[config.mk]
export PLATFORM = ihp-sg13g2
export DESIGN_NAME = bit_serial_add_ctrl
export DESIGN_NICKNAME = d
export VERILOG_FILES = /design/src/rtl/bit_serial_add_ctrl.sv
export SDC_FILE = /design/constraint.sdc
export NUM_CORES = 1
export LEC_CHECK = 0
export BUFFER_PORTS_ARGS = -buffer_cell sg13g2_buf_2
export CORE_MARGIN = 20
export CORE_UTILIZATION = 35
export CTS_BUF_LIST = sg13g2_buf_8
export DETAILED_ROUTE_END_ITERATION = 10
export PLACE_DENSITY = 0.54
export SLEW_MARGIN = 20
export SYNTH_ARGS = -nofsm -noshare
export SYNTH_HDL_FRONTEND = slang
export SYNTH_HIERARCHICAL = 1
export SYNTH_SLANG_ARGS = --single-unit
[constraint.sdc]
create_clock -name clk -period 2.1 [get_ports clk]
set_clock_uncertainty 0.1 [all_clocks]
set_input_delay 0.525 -clock clk [delete_from_list [all_inputs] [get_ports clk]]
set_output_delay 0.525 -clock clk [all_outputs]
set_load 0.01 [all_outputs]
[src/rtl/bit_serial_add_ctrl.sv]
`default_nettype none
// ============================================================================
// Module   : bit_serial_add_ctrl (with leaf cell fullAdderStr)
// Brief    : Bit-serial adder controller. A single full-adder cell is reused
//            once per clock, LSB first, to add two WIDTH-bit operands plus a
//            carry-in. Operands arrive over a valid/ready handshake and the
//            result is held until the consumer acknowledges it.
// Revision : 1.0 - initial release
// ============================================================================

// ----------------------------------------------------------------------------
// fullAdderStr : structural one-bit full adder (propagate/generate form)
// ----------------------------------------------------------------------------
module fullAdderStr (
  input  logic x_i,
  input  logic y_i,
  input  logic ci_i,
  output logic s_o,
  output logic co_o
);

  logic w_p;
  logic w_g;
  logic w_t;

  assign w_p  = x_i ^ y_i;
  assign w_g  = x_i & y_i;
  assign w_t  = w_p & ci_i;
  assign s_o  = w_p ^ ci_i;
  assign co_o = w_g | w_t;

endmodule

// ----------------------------------------------------------------------------
// bit_serial_add_ctrl : IDLE -> RUN (WIDTH cycles) -> DONE -> IDLE
// ----------------------------------------------------------------------------
module bit_serial_add_ctrl #(
  parameter int WIDTH = 64
) (
  input  logic             clk,
  input  logic             rst,
  input  logic             in_valid,
  output logic             in_ready,
  input  logic [WIDTH-1:0] a,
  input  logic [WIDTH-1:0] b,
  input  logic             cin,
  output logic             out_valid,
  input  logic             out_ready,
  output logic [WIDTH-1:0] sum,
  output logic             cout,
  output logic             ovf
);

  localparam int                 c_cnt_w    = $clog2(WIDTH);
  // Bit index of the MSB: the RUN cycle on which the final carry appears.
  localparam logic [c_cnt_w-1:0] c_cnt_last = c_cnt_w'(WIDTH - 1);

  typedef enum logic [1:0] {
    ST_IDLE = 2'd0,
    ST_RUN  = 2'd1,
    ST_DONE = 2'd2
  } state_t;

  state_t             state_q;
  logic               in_ready_q;
  logic               out_valid_q;
  logic [WIDTH-1:0]   a_sh_q;
  logic [WIDTH-1:0]   b_sh_q;
  logic [WIDTH-1:0]   sum_sh_q;
  logic               cy_q;
  logic [c_cnt_w-1:0] cnt_q;
  logic               cout_q;
  logic               ovf_q;

  logic               w_fa_s;
  logic               w_fa_c;

  // The only arithmetic in the block: one bit of the sum per RUN cycle.
  fullAdderStr u_fa (
    .x_i  (a_sh_q[0]),
    .y_i  (b_sh_q[0]),
    .ci_i (cy_q),
    .s_o  (w_fa_s),
    .co_o (w_fa_c)
  );

  // Controller FSM with registered handshake outputs and the serial datapath.
  always_ff @(posedge clk) begin
    if (rst) begin
      state_q     <= ST_IDLE;
      in_ready_q  <= 1'b1;
      out_valid_q <= 1'b0;
      a_sh_q      <= '0;
      b_sh_q      <= '0;
      sum_sh_q    <= '0;
      cy_q        <= 1'b0;
      cnt_q       <= '0;
      cout_q      <= 1'b0;
      ovf_q       <= 1'b0;
    end else begin
      case (state_q)
        ST_IDLE: begin
          if (in_valid && in_ready_q) begin
            a_sh_q     <= a;
            b_sh_q     <= b;
            cy_q       <= cin;
            cnt_q      <= '0;
            sum_sh_q   <= '0;
            in_ready_q <= 1'b0;
            state_q    <= ST_RUN;
          end
        end

        ST_RUN: begin
          // Sum bits enter at the MSB so that after WIDTH shifts bit 0 of the
          // result sits at sum_sh_q[0].
          sum_sh_q <= {w_fa_s, sum_sh_q[WIDTH-1:1]};
          a_sh_q   <= {1'b0, a_sh_q[WIDTH-1:1]};
          b_sh_q   <= {1'b0, b_sh_q[WIDTH-1:1]};
          cy_q     <= w_fa_c;
          if (cnt_q == c_cnt_last) begin
            // cy_q is the carry into the MSB, w_fa_c the carry out of it.
            ovf_q       <= cy_q ^ w_fa_c;
            cout_q      <= w_fa_c;
            out_valid_q <= 1'b1;
            state_q     <= ST_DONE;
          end else begin
            // Held at the last index rather than wrapping; reloaded in IDLE.
            cnt_q <= cnt_q + 1'b1;
          end
        end

        ST_DONE: begin
          if (out_ready) begin
            out_valid_q <= 1'b0;
            in_ready_q  <= 1'b1;
            state_q     <= ST_IDLE;
          end
        end

        default: begin
          out_valid_q <= 1'b0;
          in_ready_q  <= 1'b1;
          state_q     <= ST_IDLE;
        end
      endcase
    end
  end

  assign in_ready  = in_ready_q;
  assign out_valid = out_valid_q;
  assign sum       = sum_sh_q;
  assign cout      = cout_q;
  assign ovf       = ovf_q;

endmodule
`default_nettype wire

* Yosys cells after proc, flatten, opt, wreduce, memory -nomap -nowiden
Index checks and enable logic that the tools add are counted.
** Operators by class
- Bitwise logic cells :: 8
- Reduce and logical (&&, ||, !) cells :: 9
- Equality and inequality tests :: 7
- Mux-type cells :: 21
- Add/subtract/negate cells :: 1
** Operators with widths (count)
- 64-bit one-hot mux with 2 select lines :: 3
- 64-bit two-way mux :: 3
- 6-bit two-way mux :: 2
- 6-bit one-hot mux with 2 select lines :: 1
- 3-bit AND reduction :: 4
- 2-bit != test, second input constant :: 4
- 6-bit by 1-bit adder with 6-bit output, second input constant :: 1
- 6-bit equality test, second input constant :: 1
- 2-bit two-way mux :: 3
- 1-bit one-hot mux with 3 select lines :: 2
- 2-bit one-hot mux with 3 select lines :: 1
- 1-bit two-way mux :: 5
- 2-bit AND reduction :: 2
- 1-bit XOR :: 3
- 1-bit bitwise AND :: 2
- 2-bit by 1-bit equality test with 1-bit output, second input constant :: 1
- 2-bit equality test, second input constant :: 1
- 2-bit zero test :: 1
- 1-bit NOT :: 2
- 1-bit one-hot mux with 2 select lines :: 1
- 2-bit nonzero test :: 1
- 1-bit logical AND :: 1
- 1-bit OR :: 1
** Word-level totals
- Bits of input ports :: 133
- Register bits after elaboration :: 205
- Logic and storage cells :: 56
- Output and inout bits :: 68

* Longest topological paths before layout
Gate-level depths: netlist of run 1.
- Word-level depth :: 4
- Gate-level depth with buffers :: 8

* Hierarchy
Netlist of run 1, hierarchy kept.
** By module, submodules not included
- bit_serial_add_ctrl :: area each 18408.2 µm², instances 1, cells an instance 990, seq. area each 10042.7 µm²
- fullAdderStr :: area each 52.6 µm², instances 1, cells an instance 5, seq. area each 0.0 µm²

* Worst setup path after synthesis of run 1
Ideal clock, no wire load.
- Path type :: input-to-reg
- Start :: in in_valid
- End :: reg sum_sh_q[40] (netlist: sum[40])
- Path slack :: 0.789 ns
- Data arrival time :: 1.087 ns
- Buffers on the path :: 3
- Stages :: 7
- Cell sequence :: a21oi_1 -> or2_1 -> buf_8 -> buf_8 -> buf_8 -> a22oi_1 -> nor2_1
** Between the ends
- Longest elaborated chain between the ends :: 3
** RTL lines
- from (decl) :: RTL line 42 : input logic in_valid,
- 1-bit logical AND :: RTL line 103 : if (in_valid && in_ready_q) begin
- 2-bit != test (no source line)
- 2-bit AND reduction (no source line)
- to (signal assigned) :: RTL line 117 : sum_sh_q <= {w_fa_s, sum_sh_q[WIDTH-1:1]};
- to (decl) :: RTL line 69 : logic [WIDTH-1:0] sum_sh_q;
No other way between the ends.
A chain may end at the register's enable or synchronous reset.

* Final worst setup path of run 1
- Start :: reg state_q[0]
- End :: reg a_sh_q[13]
** Between the ends
- Longest elaborated chain between the ends :: 3
** RTL lines
- from (decl) :: RTL line 64 : state_t state_q;
- from (signal assigned) :: RTL line 90 : state_q <= ST_IDLE;
- from (signal assigned) :: RTL line 110 : state_q <= ST_RUN;
- from (signal assigned) :: RTL line 126 : state_q <= ST_DONE;
- 2-bit by 1-bit equality test with 1-bit output or 2-bit zero test (tied branches) :: RTL line 101 : case (state_q)
- 2-bit nonzero test (no source line) or 2-bit != test (tied branches)
- 2-bit AND reduction (no source line)
- to (signal assigned) :: RTL line 118 : a_sh_q <= {1'b0, a_sh_q[WIDTH-1:1]};
- to (decl) :: RTL line 67 : logic [WIDTH-1:0] a_sh_q;
Parallel ways exist; a longest one is shown, timed or not.

==> results.md, run 1 <==
* Syn. warnings at 4
* Pleak at between 1500 and 2000 nW
* Worst-path clk slew at around 40 ps
* DR WL Metal3 at 16800 µm
* Setup TNS at 0 ps
* Dpl hpwl at slightly below 30000 µm
* # Post-CTS Setup Buffers at 0
* Unique masters post-synth at 28
* Diodes inserted at 0
* Via count at between 7000 and 8000
* Unrepaired setup endpoints after global routing: no
* Full die area at approximately 0.073 mm²
* CTS-repair resized insts at 0
* Crit path from: state_q[0]$_SDFFE_PP0P_
* Initial antenna violation count at 0
* Worst-path fanout max at 7
* Mapped Area at between 0.015 and 0.02 mm²
* Max rail drop VDD at approximately 0.005 V
* Main area contributors after synthesis: dfrbpq_1 (54%), nor2_1 (13%), mux2_1 (13%)
* Crit Path Class: reg -> reg
* Worst skew pair latency at 270 ps
* CTS Root Cell: buf_8
* Core box area at approximately 0.052 mm²
* WL per Instance at 25.0 µm
* Post-route ant nets at 0
* Initial DRC count at between 300 and 400
* Post-DP Area at around 0.021 mm²
* Commonest non-fill, non-tap cell in the layout: nor2_1
* RR Startpoint: state_q[0]$_SDFFE_PP0P_
* Clock Tree Buf Depth at 3
* Slew margin rel. at 0.857
* DRT Metal2 WL at 20100 µm
* Tot Pwr at 8.77 mW
* Largest net degree at the start of global routing at 9
* DRT Pass-1 Iters at 5
* Internal reg-to-reg setup slack at 470 ps
* Status: finished clean
* Worst r2r path cells at 8
* H-tree levels at 2
* F_max at around 0.6 GHz
* Primary FF master, synth: dfrbpq_1
* I/O Buffers at 200
* Startpoint Class: flop
* Tapcells at 0
* CP arrival at around 1700 ps
* Slew at the pin closest to its max-slew limit at 358 ps
* Power Dens Cells at roughly 390 mW/mm²
* GRT Overall Usage at 0.0663
* Placed cell count at roughly 1400
* Share of cells above drive strength 1 at 0.169
* Chip height at 270 µm
* Hold path startpoint: out_valid$_SDFFE_PP0P_
* Synth top area share at 0.544
* Setup Viol. Count Final at 0
* Syn Inst Count at roughly 1000
* Final instance area at 0.0223 mm²
* Sequential fraction of the synthesis area at 0.544
* Cell taking the most area after synthesis: dfrbpq_1
* Inserted Clock Buffers at 31
* Remaining Overflow, GRT at 0
* CP required at roughly 2200 ps
* # IOs at ~200
* Row count at 60
* Worst Hold Depth at 2
* Drt via density at roughly 5.2
* Starting Density at 0.355
* Final RePlAce weighted congestion at around 0.54
* CP Capture Type: flop
* TritonCTS clock tree: done
* Final worst path period share at 0.775
* Minimum clock period at roughly 1600 ps
* First-pass GRT wire length at slightly below 60000 µm
* Final Hold Viols at 0
* Commonest cells after routing, fill and taps aside: nor2_1 (327), buf_2 (213), dfrbpq_1 (205), tiehi (205), nor3_1 (130)
* Vias in the first global route at 8553
* Post-synthesis register bit count at between 200 and 250
* Max Cap Viol at 0
* Pins over their fanout limit at 0
* Mapped Avg Cell Area at approximately 19 µm²
* WL Metal4 at roughly 87 µm
* Max Slew Vio Count at 0
* Clk sink count at slightly above 200
* CTS Hold Bufs at 0
* Layout area overhead at 20.7%
* Worst min-delay path category: reg -> reg
* Layout net count at 1613
* Die Wd at roughly 270 µm
* Final cell count without fillers at between 1000 and 1500
* DRC viols at 0
* DRT Wirelength at around 37000 µm
-- logic make-up (layout without fill, tap and decap cells) --
family / Yosys count / in the layout / share of synthesized area
muxes: 128 / 128 / 0.126
buffers and inverters: 91 / 374 / 0.0726
and+or+nand+nor: 484 / 484 / 0.206
xor gates and xnor gates: 5 / 5 / 0.00393
other: 1 / 205 / 0.000393
AOI/OAI and AO/OA: 81 / 81 / 0.0467
DFF: 205 / 205 / 0.544
-- registers in the layout, indices dropped and copies added (netlist names) --
signal,flops
sum,64
cy_q,1
b_sh_q,64
state_q,2
ovf,1
cnt_q,6
out_valid,1
in_ready,1
cout,1
a_sh_q,64
-- metrics by stage --
| stage | worst slack [ps] | utilization | hold WS, ps |
|---|---|---|---|
| 6_report | 472 | 0.428 | 201 |
| 5_1_grt | 281 | 0.428 | 222 |
| 4_1_cts | 409 | 0.428 | 206 |
| 3_5_place_dp | 332 | 0.413 | 195 |
| 3_3_place_gp | 359 | 0.413 | 188 |
| 2_1_floorplan | 789 | - | 174 |
-- area by class of cell --
cell class | count | area (µm²)
Fill cell | 3254 | 29800
Clock buffer | 33 | 778
Multi-Input combinational cell | 698 | 7070
Inverter | 3 | 16.3
Clock inverter | 2 | 12.7
Tie cell | 205 | 1490
Timing Repair Buffer | 336 | 2870
Sequential cell | 205 | 10000
-- report_power, final --
part           switching, mW  internal [mW]  total (mW)
clock                  0.983           1.16        2.15
sequential            0.0918           5.61        5.70
combinational          0.491          0.440       0.932
-- cells in the mapped netlist (3+ instances only) --
library cell  count
or2_1             3
xnor2_1           3
a22oi_1          67
nand3_1           4
mux2_1          128
nand2_1           6
dfrbpq_1        205
nor2_1          327
nor3_1          130
a21oi_1           8
nor2b_1           4
buf_1            28
inv_1             3
buf_8            39
o21ai_1           4
buf_2            19
-- routing by layer --
| layer | share of wire | up-vias | GRT usage |
|---|---|---|---|
| Metal5 | 0 | - | 0 |
| Metal1 | - | 4321 | - |
| Metal3 | 0.45 | 16 | 0.108 |
| Metal4 | 0.0024 | 0 | 0 |
| Metal2 | 0.54 | 3381 | 0.163 |
-- critical path: stages (launching register included) --
cell and delay [ps]:
dfrbpq_1 210, buf_1 130, nand2b_1 80, buf_1 190, buf_1 230, buf_1 240, mux2_1 210, nor2_1 80
nor3_1 50
-- path summary, 6_finish.rpt --
check,end
worst max-delay path,a_sh_q[13]$_SDFFE_PP0P_
worst min-delay path,out_valid$_SDFFE_PP0P_
worst max register to register,a_sh_q[13]$_SDFFE_PP0P_
worst min register to register,out_valid$_SDFFE_PP0P_
Note: power is estimated with default switching activity, not from simulation.
==> run 2: changes to the inputs <==
==> constraint.sdc (replaced) <==
create_clock -name clk -period 1.7 [get_ports clk]
set_clock_uncertainty 0.1 [all_clocks]
set_input_delay 0.425 -clock clk [delete_from_list [all_inputs] [get_ports clk]]
set_output_delay 0.425 -clock clk [all_outputs]
set_load 0.01 [all_outputs]
==> run 2 against run 1 <==
  * Register-to-register slack got worse by 180 ps
  * Clock power rose by 24%
  * Worst hold slack barely moved
  * Sequential power rose by 23%
  * Design area rose by 1.3%
  * Worst setup slack got worse by 180 ps
  * Critical path type unchanged
  * Critical endpoint is now b_sh_q[52]$_SDFFE_PP0P_
  * Largest power group unchanged
==> results.md, run 2 (synthesized netlist as in run 1, its figures left out) <==
* Fillers at between 3000 and 4000
* Metal4 Resource Use GR at 0
* Crit-path cells: nand2b_1, buf_8, buf_2, buf_1, mux2_1, nor2_1, nor3_1
* Seq. cell area at between 0.01 and 0.015 mm²
* Worst r2r path cells at 7
* Full die area at 0.0727 mm²
* DRT Wirelength at 37200 µm
* Startpoint Class: flop
* Crit Reg-Reg Endpoint: b_sh_q[52]$_SDFFE_PP0P_
* WP buf/inv at 3
* Area of the multi-input gates at just over 0.007 mm²
* Clk sink count at about 210
* CP Capture Type: flop
* Inserted Clock Buffers at 31
* Dpl hpwl at between 20000 and 30000 µm
* DR WL Metal3 at 17300 µm
* CP max stage cell: dfrbpq_1
* GRT Overall Usage at 0.0665
* RR Startpoint: state_q[1]$_SDFFE_PP0P_
* CTS Hold Bufs at 0
* Largest net degree at the start of global routing at 9
* Slew at the pin closest to its max-slew limit at between 300 and 400 ps
* Starting Density at 0.355
* Diodes inserted at 0
* Tot Pwr at 10.9 mW
* I/O Buffers at 200
* Worst skew pair latency at 270 ps
* WL Metal4 at 197 µm
* Share of cells above drive strength 1 at 0.183
* Hold Path Sink: cnt_q[5]$_SDFFE_PP0P_
* Final RePlAce weighted congestion at approximately 0.54
* Drt via density at around 5.2
* CP arrival at around 1500 ps
* Worst-path clk slew at 30 ps
* Top Family by Delay on Critical Path: buffers and inverters
* Metal3 usage at 0.111
* Setup TNS at 0 ps
* Layout net count at approximately 1600
* Minimum clock period at approximately 1400 ps
* Metal2 GRT Util at 0.159
* Grt peak-use layer: Metal2
* Largest stage delay, worst path at around 280 ps
* Commonest cells after routing, fill and taps aside: nor2_1 (327), buf_2 (220), dfrbpq_1 (205), tiehi (205), nor3_1 (130)
* Chip height at 270 µm
* Initial DRC count at ~230
* Max Cap Viol at 0
* Worst Hold Depth at 2
* CTS Root Cell: buf_8
* WL per Instance at between 20 and 25 µm
* DRC viols at 0
* # Post-CTS Setup Buffers at 0
* Tapcells at 0
* Remaining Overflow, GRT at 0
* Setup Viol. Count Final at 0
* CTS-repair resized insts at 0
* Core box area at around 0.052 mm²
* Crit Path Class: reg -> reg
* Unrepaired setup endpoints after global routing: no
* Power Dens Cells at about 480 mW/mm²
* Die Wd at about 270 µm
* Max rail drop VDD at between 0.015 and 0.02 V
* Commonest non-fill, non-tap cell in the layout: nor2_1
* Slew margin rel. at 0.858
* Worst min-delay path category: reg -> reg
* Hold path startpoint: cnt_q[5]$_SDFFE_PP0P_
* Internal reg-to-reg setup slack at 290 ps
* F_max at 0.709 GHz
* First-pass GRT wire length at slightly below 60000 µm
* Vias in the first global route at around 8600
* CP required at ~1800 ps
* Row count at 60
* Via count at between 7000 and 8000
* H-tree levels at 2
* Status: finished clean
* Max Slew Vio Count at 0
* Layout area overhead at 22.2%
* Final Hold Viols at 0
* Post-route ant nets at 0
* TritonCTS clock tree: done
* Clock Tree Buf Depth at 3
* # IOs at about 200
* Final worst path period share at 0.829
* DRT Metal2 WL at 19800 µm
* Worst-path fanout max at 8
* Initial antenna violation count at 0
* Pleak at 1940 nW
* Pins over their fanout limit at 0
* DRT Pass-1 Iters at 4
-- run 2: cell count changes in the layout (fill, tap and decap cells not counted), sizes merged --
cell	before	now
buf	369	378
-- run 2: layout make-up --
type	count	share of cell area
clock buffers	33	0.0345
repair buffers	345	0.140
flip-flops and latches	205	0.445
inverters	3	0.000723
multi-input cells	698	0.313
tie cells	205	0.0659
clock inverters	2	0.000563
-- run 2: report_power, final --
group          total [mW]  switching (mW)  internal, mW
clock                2.66            1.22          1.43
combinational        1.22           0.622         0.597
sequential           7.03           0.110          6.92
total                10.9            1.95          8.96
-- run 2: worst min-delay path: cells and delay by family (launching register included) --
family | cells | cell delay, ps
flip-flops | 1 | 180
AO/OA/AOI/OAI | 1 | 50
buffers and inverters | 1 | 40
-- run 2: stage by stage --
| stage | setup slack, ps | instances | hold slack (ps) | area (µm²) | util |
|---|---|---|---|---|---|
| 6_report | 290 | 1491 | 201 | 22600 | 0.434 |
| 5_1_grt | 173 | 1491 | 220 | 22600 | 0.434 |
| 4_1_cts | 274 | 1491 | 205 | 22600 | 0.434 |
| 3_5_place_dp | 170 | 1456 | 196 | 21800 | 0.419 |
| 3_3_place_gp | 193 | 1456 | 188 | 21800 | 0.419 |
| 2_1_floorplan | 489 | 1199 | 174 | 19900 | - |
-- run 2: worst max path at each step --
stage / from / end / slack, ps / depth (start not counted)
after floorplan: in_valid / sum[40]$_SDFFE_PP0P_ / 490 / 7
after global placement: in_valid / b_sh_q[5]$_SDFFE_PP0P_ / 190 / 8
after CTS: state_q[1]$_SDFFE_PP0P_ / a_sh_q[2]$_SDFFE_PP0P_ / 270 / 7
after detailed placement: in_valid / b_sh_q[5]$_SDFFE_PP0P_ / 170 / 8
after global routing: state_q[1]$_SDFFE_PP0P_ / b_sh_q[53]$_SDFFE_PP0P_ / 170 / 7
final: state_q[1]$_SDFFE_PP0P_ / b_sh_q[52]$_SDFFE_PP0P_ / 290 / 7
-- run 2: per-layer routing --
layer / share of wire / up-vias
Metal1: - / 4343
Metal2: 0.53 / 3432
Metal3: 0.46 / 25
Metal4: 0.0053 / 0
Metal5: 0 / -
==> run 3: changes to the inputs <==
==> constraint.sdc (replaced) <==
create_clock -name clk -period 1.5 [get_ports clk]
set_clock_uncertainty 0.1 [all_clocks]
set_input_delay 0.375 -clock clk [delete_from_list [all_inputs] [get_ports clk]]
set_output_delay 0.375 -clock clk [all_outputs]
set_load 0.01 [all_outputs]
==> run 3 against run 2 <==
  * Sequential share of layout area shrank 0.51 points
  * Critical path type unchanged
  * Power grew 14%
  * Sequential power grew 13%
  * Sequential cell count is the same
  * Worst setup slack lost 140 ps
  * Clock power grew 14%
  * Via count is essentially flat
  * Global-route usage shrank 0.062 points
==> results.md, run 3 (synthesized netlist as in run 1, its figures left out) <==
* Worst-path fanout max at 8
* Setup WS pre-CTS at around 45 ps
* Dpl hpwl at 29200 µm
* Final RePlAce weighted congestion at between 0.5 and 0.6
* Commonest cells after routing, fill and taps aside: nor2_1 (327), buf_2 (237), dfrbpq_1 (205), tiehi (205), nor3_1 (130)
* First-pass GRT wire length at 57300 µm
* Layout area overhead at 23.7%
* Starting Density at 0.355
* Initial antenna violation count at 0
* Pins over their fanout limit at 0
* Worst skew pair latency at 270 ps
* Setup Viol. Count Final at 0
* I/O Buffers at 200
* CP Capture Type: flop
* Slew at the pin closest to its max-slew limit at 274 ps
* Max rail drop VDD at 0.00717 V
* Clock power frac at 0.244
* Remaining Overflow, GRT at 0
* End of the critical path: a_sh_q[44]$_SDFFE_PP0P_
* Seq. cell area at 0.0100 mm²
* Share of cells above drive strength 1 at 0.204
* Pleak at 1930 nW
* Diodes inserted at 0
* Final Hold Viols at 0
* Crit Path Class: reg -> reg
* Crit path from: state_q[1]$_SDFFE_PP0P_
* Die Wd at approximately 270 µm
* Internal reg-to-reg setup slack at approximately 150 ps
* CTS Hold Bufs at 0
* Initial DRC count at roughly 260
* Worst min-delay path category: in -> reg
* Area of the multi-input gates at slightly above 0.007 mm²
* Unrepaired setup endpoints after global routing: no
* DRT Pass-1 Iters at 4
* Logic pwr share at 0.116
* Post-route ant nets at 0
* Full die area at 0.0727 mm²
* Sw Share at 0.176
* Setup TNS at 0 ps
* Worst-path clk slew at ~30 ps
* F_max at between 0.7 and 0.8 GHz
* Tapcells at 0
* Commonest non-fill, non-tap cell in the layout: nor2_1
* H-tree levels at 2
* WL per Instance at 24.6 µm
* GRT Overall Usage at 0.0659
* Drt via density at ~5.2
* Final Util at 0.439
* Minimum clock period at roughly 1300 ps
* Internal power at around 10 mW
* Power Dens Cells at 545 mW/mm²
* CP arrival at around 1400 ps
* TritonCTS clock tree: done
* Startpoint Class: flop
* DRC viols at 0
* Final worst-path setup slack at 152 ps
* Slew margin rel. at 0.891
* Status: finished clean
* Row count at 60
* Layout net count at roughly 1600
* Core box area at 0.0520 mm²
* Chip height at around 270 µm
* Via count at slightly below 8000
* RR Startpoint: state_q[1]$_SDFFE_PP0P_
* # IOs at 201
* Vias in the first global route at around 8700
* Worst r2r path cells at 6
* Max Cap Viol at 0
* Fillers at approximately 3200
* Reg power frac at 0.640
* Max Slew Vio Count at 0
* Largest net degree at the start of global routing at 9
* Final worst path period share at 0.899
* Clk sink count at between 200 and 250
* DRT Wirelength at approximately 37000 µm
* Crit Reg-Reg Endpoint: a_sh_q[44]$_SDFFE_PP0P_
* Net Sw Power at roughly 2.2 mW
* Inserted Clock Buffers at 31
* CP required at approximately 1600 ps
* Clock Tree Buf Depth at 3
* CTS Root Cell: buf_8
* # Post-CTS Setup Buffers at 0
[run 3: cell count changes in the layout (fill, tap and decap cells not counted)]
| cell | delta |
|---|---|
| inv_1 | -1 |
| buf_1 | -27 |
| buf_4 | +7 |
| buf_2 | +17 |
| inv_2 | -1 |
| buf_8 | +9 |
[run 3: worst min path at each step]
stage	startpoint	endpoint	depth (start not counted)
finish	b[63]	b_sh_q[63]$_SDFFE_PP0P_	3
global route	b[63]	b_sh_q[63]$_SDFFE_PP0P_	3
CTS	b[63]	b_sh_q[63]$_SDFFE_PP0P_	3
detailed placement	cnt_q[5]$_SDFFE_PP0P_	cnt_q[5]$_SDFFE_PP0P_	2
global placement	cnt_q[5]$_SDFFE_PP0P_	cnt_q[5]$_SDFFE_PP0P_	2
floorplan	cnt_q[5]$_SDFFE_PP0P_	cnt_q[5]$_SDFFE_PP0P_	2
[run 3: metal layers]
| metal | GRT usage | up-vias | routed length (µm) |
|---|---|---|---|
| Metal3 | 0.109 | 34 | 16700 |
| Metal2 | 0.160 | 3424 | 20000 |
| Metal1 | - | 4339 | - |
| Metal5 | 0 | - | 0 |
| Metal4 | 0 | 0 | 114 |
[run 3: metrics by stage]
stage                     instances  power (mW)  cell area, µm²  hold slack (ps)
after floorplan                1199        9.09           19900              174
after global placement         1460        9.48           22000              195
after detailed placement       1461        9.50           22000              197
after CTS                      1495        12.6           22800              169
after global routing           1495        12.9           22800              176
final                          1495        12.4           22800              202
[run 3: power groups by stage]
stage	clock network [mW]	registers [mW]	logic, mW
6_report	3.03	7.97	1.44
2_1_floorplan	0	8.00	1.08
4_1_cts	3.12	7.97	1.46
3_3_place_gp	0	8.05	1.44
3_5_place_dp	0	8.05	1.45
5_1_grt	3.32	7.99	1.62
[run 3: layout make-up]
type | count | area share
clock buffer | 34 | 0.0351
inverter | 3 | 0.000715
multi-input combinational | 698 | 0.310
sequential | 205 | 0.440
tie | 205 | 0.0652
timing repair buffer | 350 | 0.149
[run 3: worst max-delay path, stage by stage, from the launching register on]
cell and delay [ps]:
dfrbpq_1 270, nand2b_1 160, buf_8 130, buf_1 210
mux2_1 230, nor2_1 70, nor3_1 40
[run 3: what timing repair did]
action / in CTS / in global routing
gates resized for setup: 0 / 1
hold endpoints to repair: 0 / 0
endpoints found under the setup margin: 0 / 8
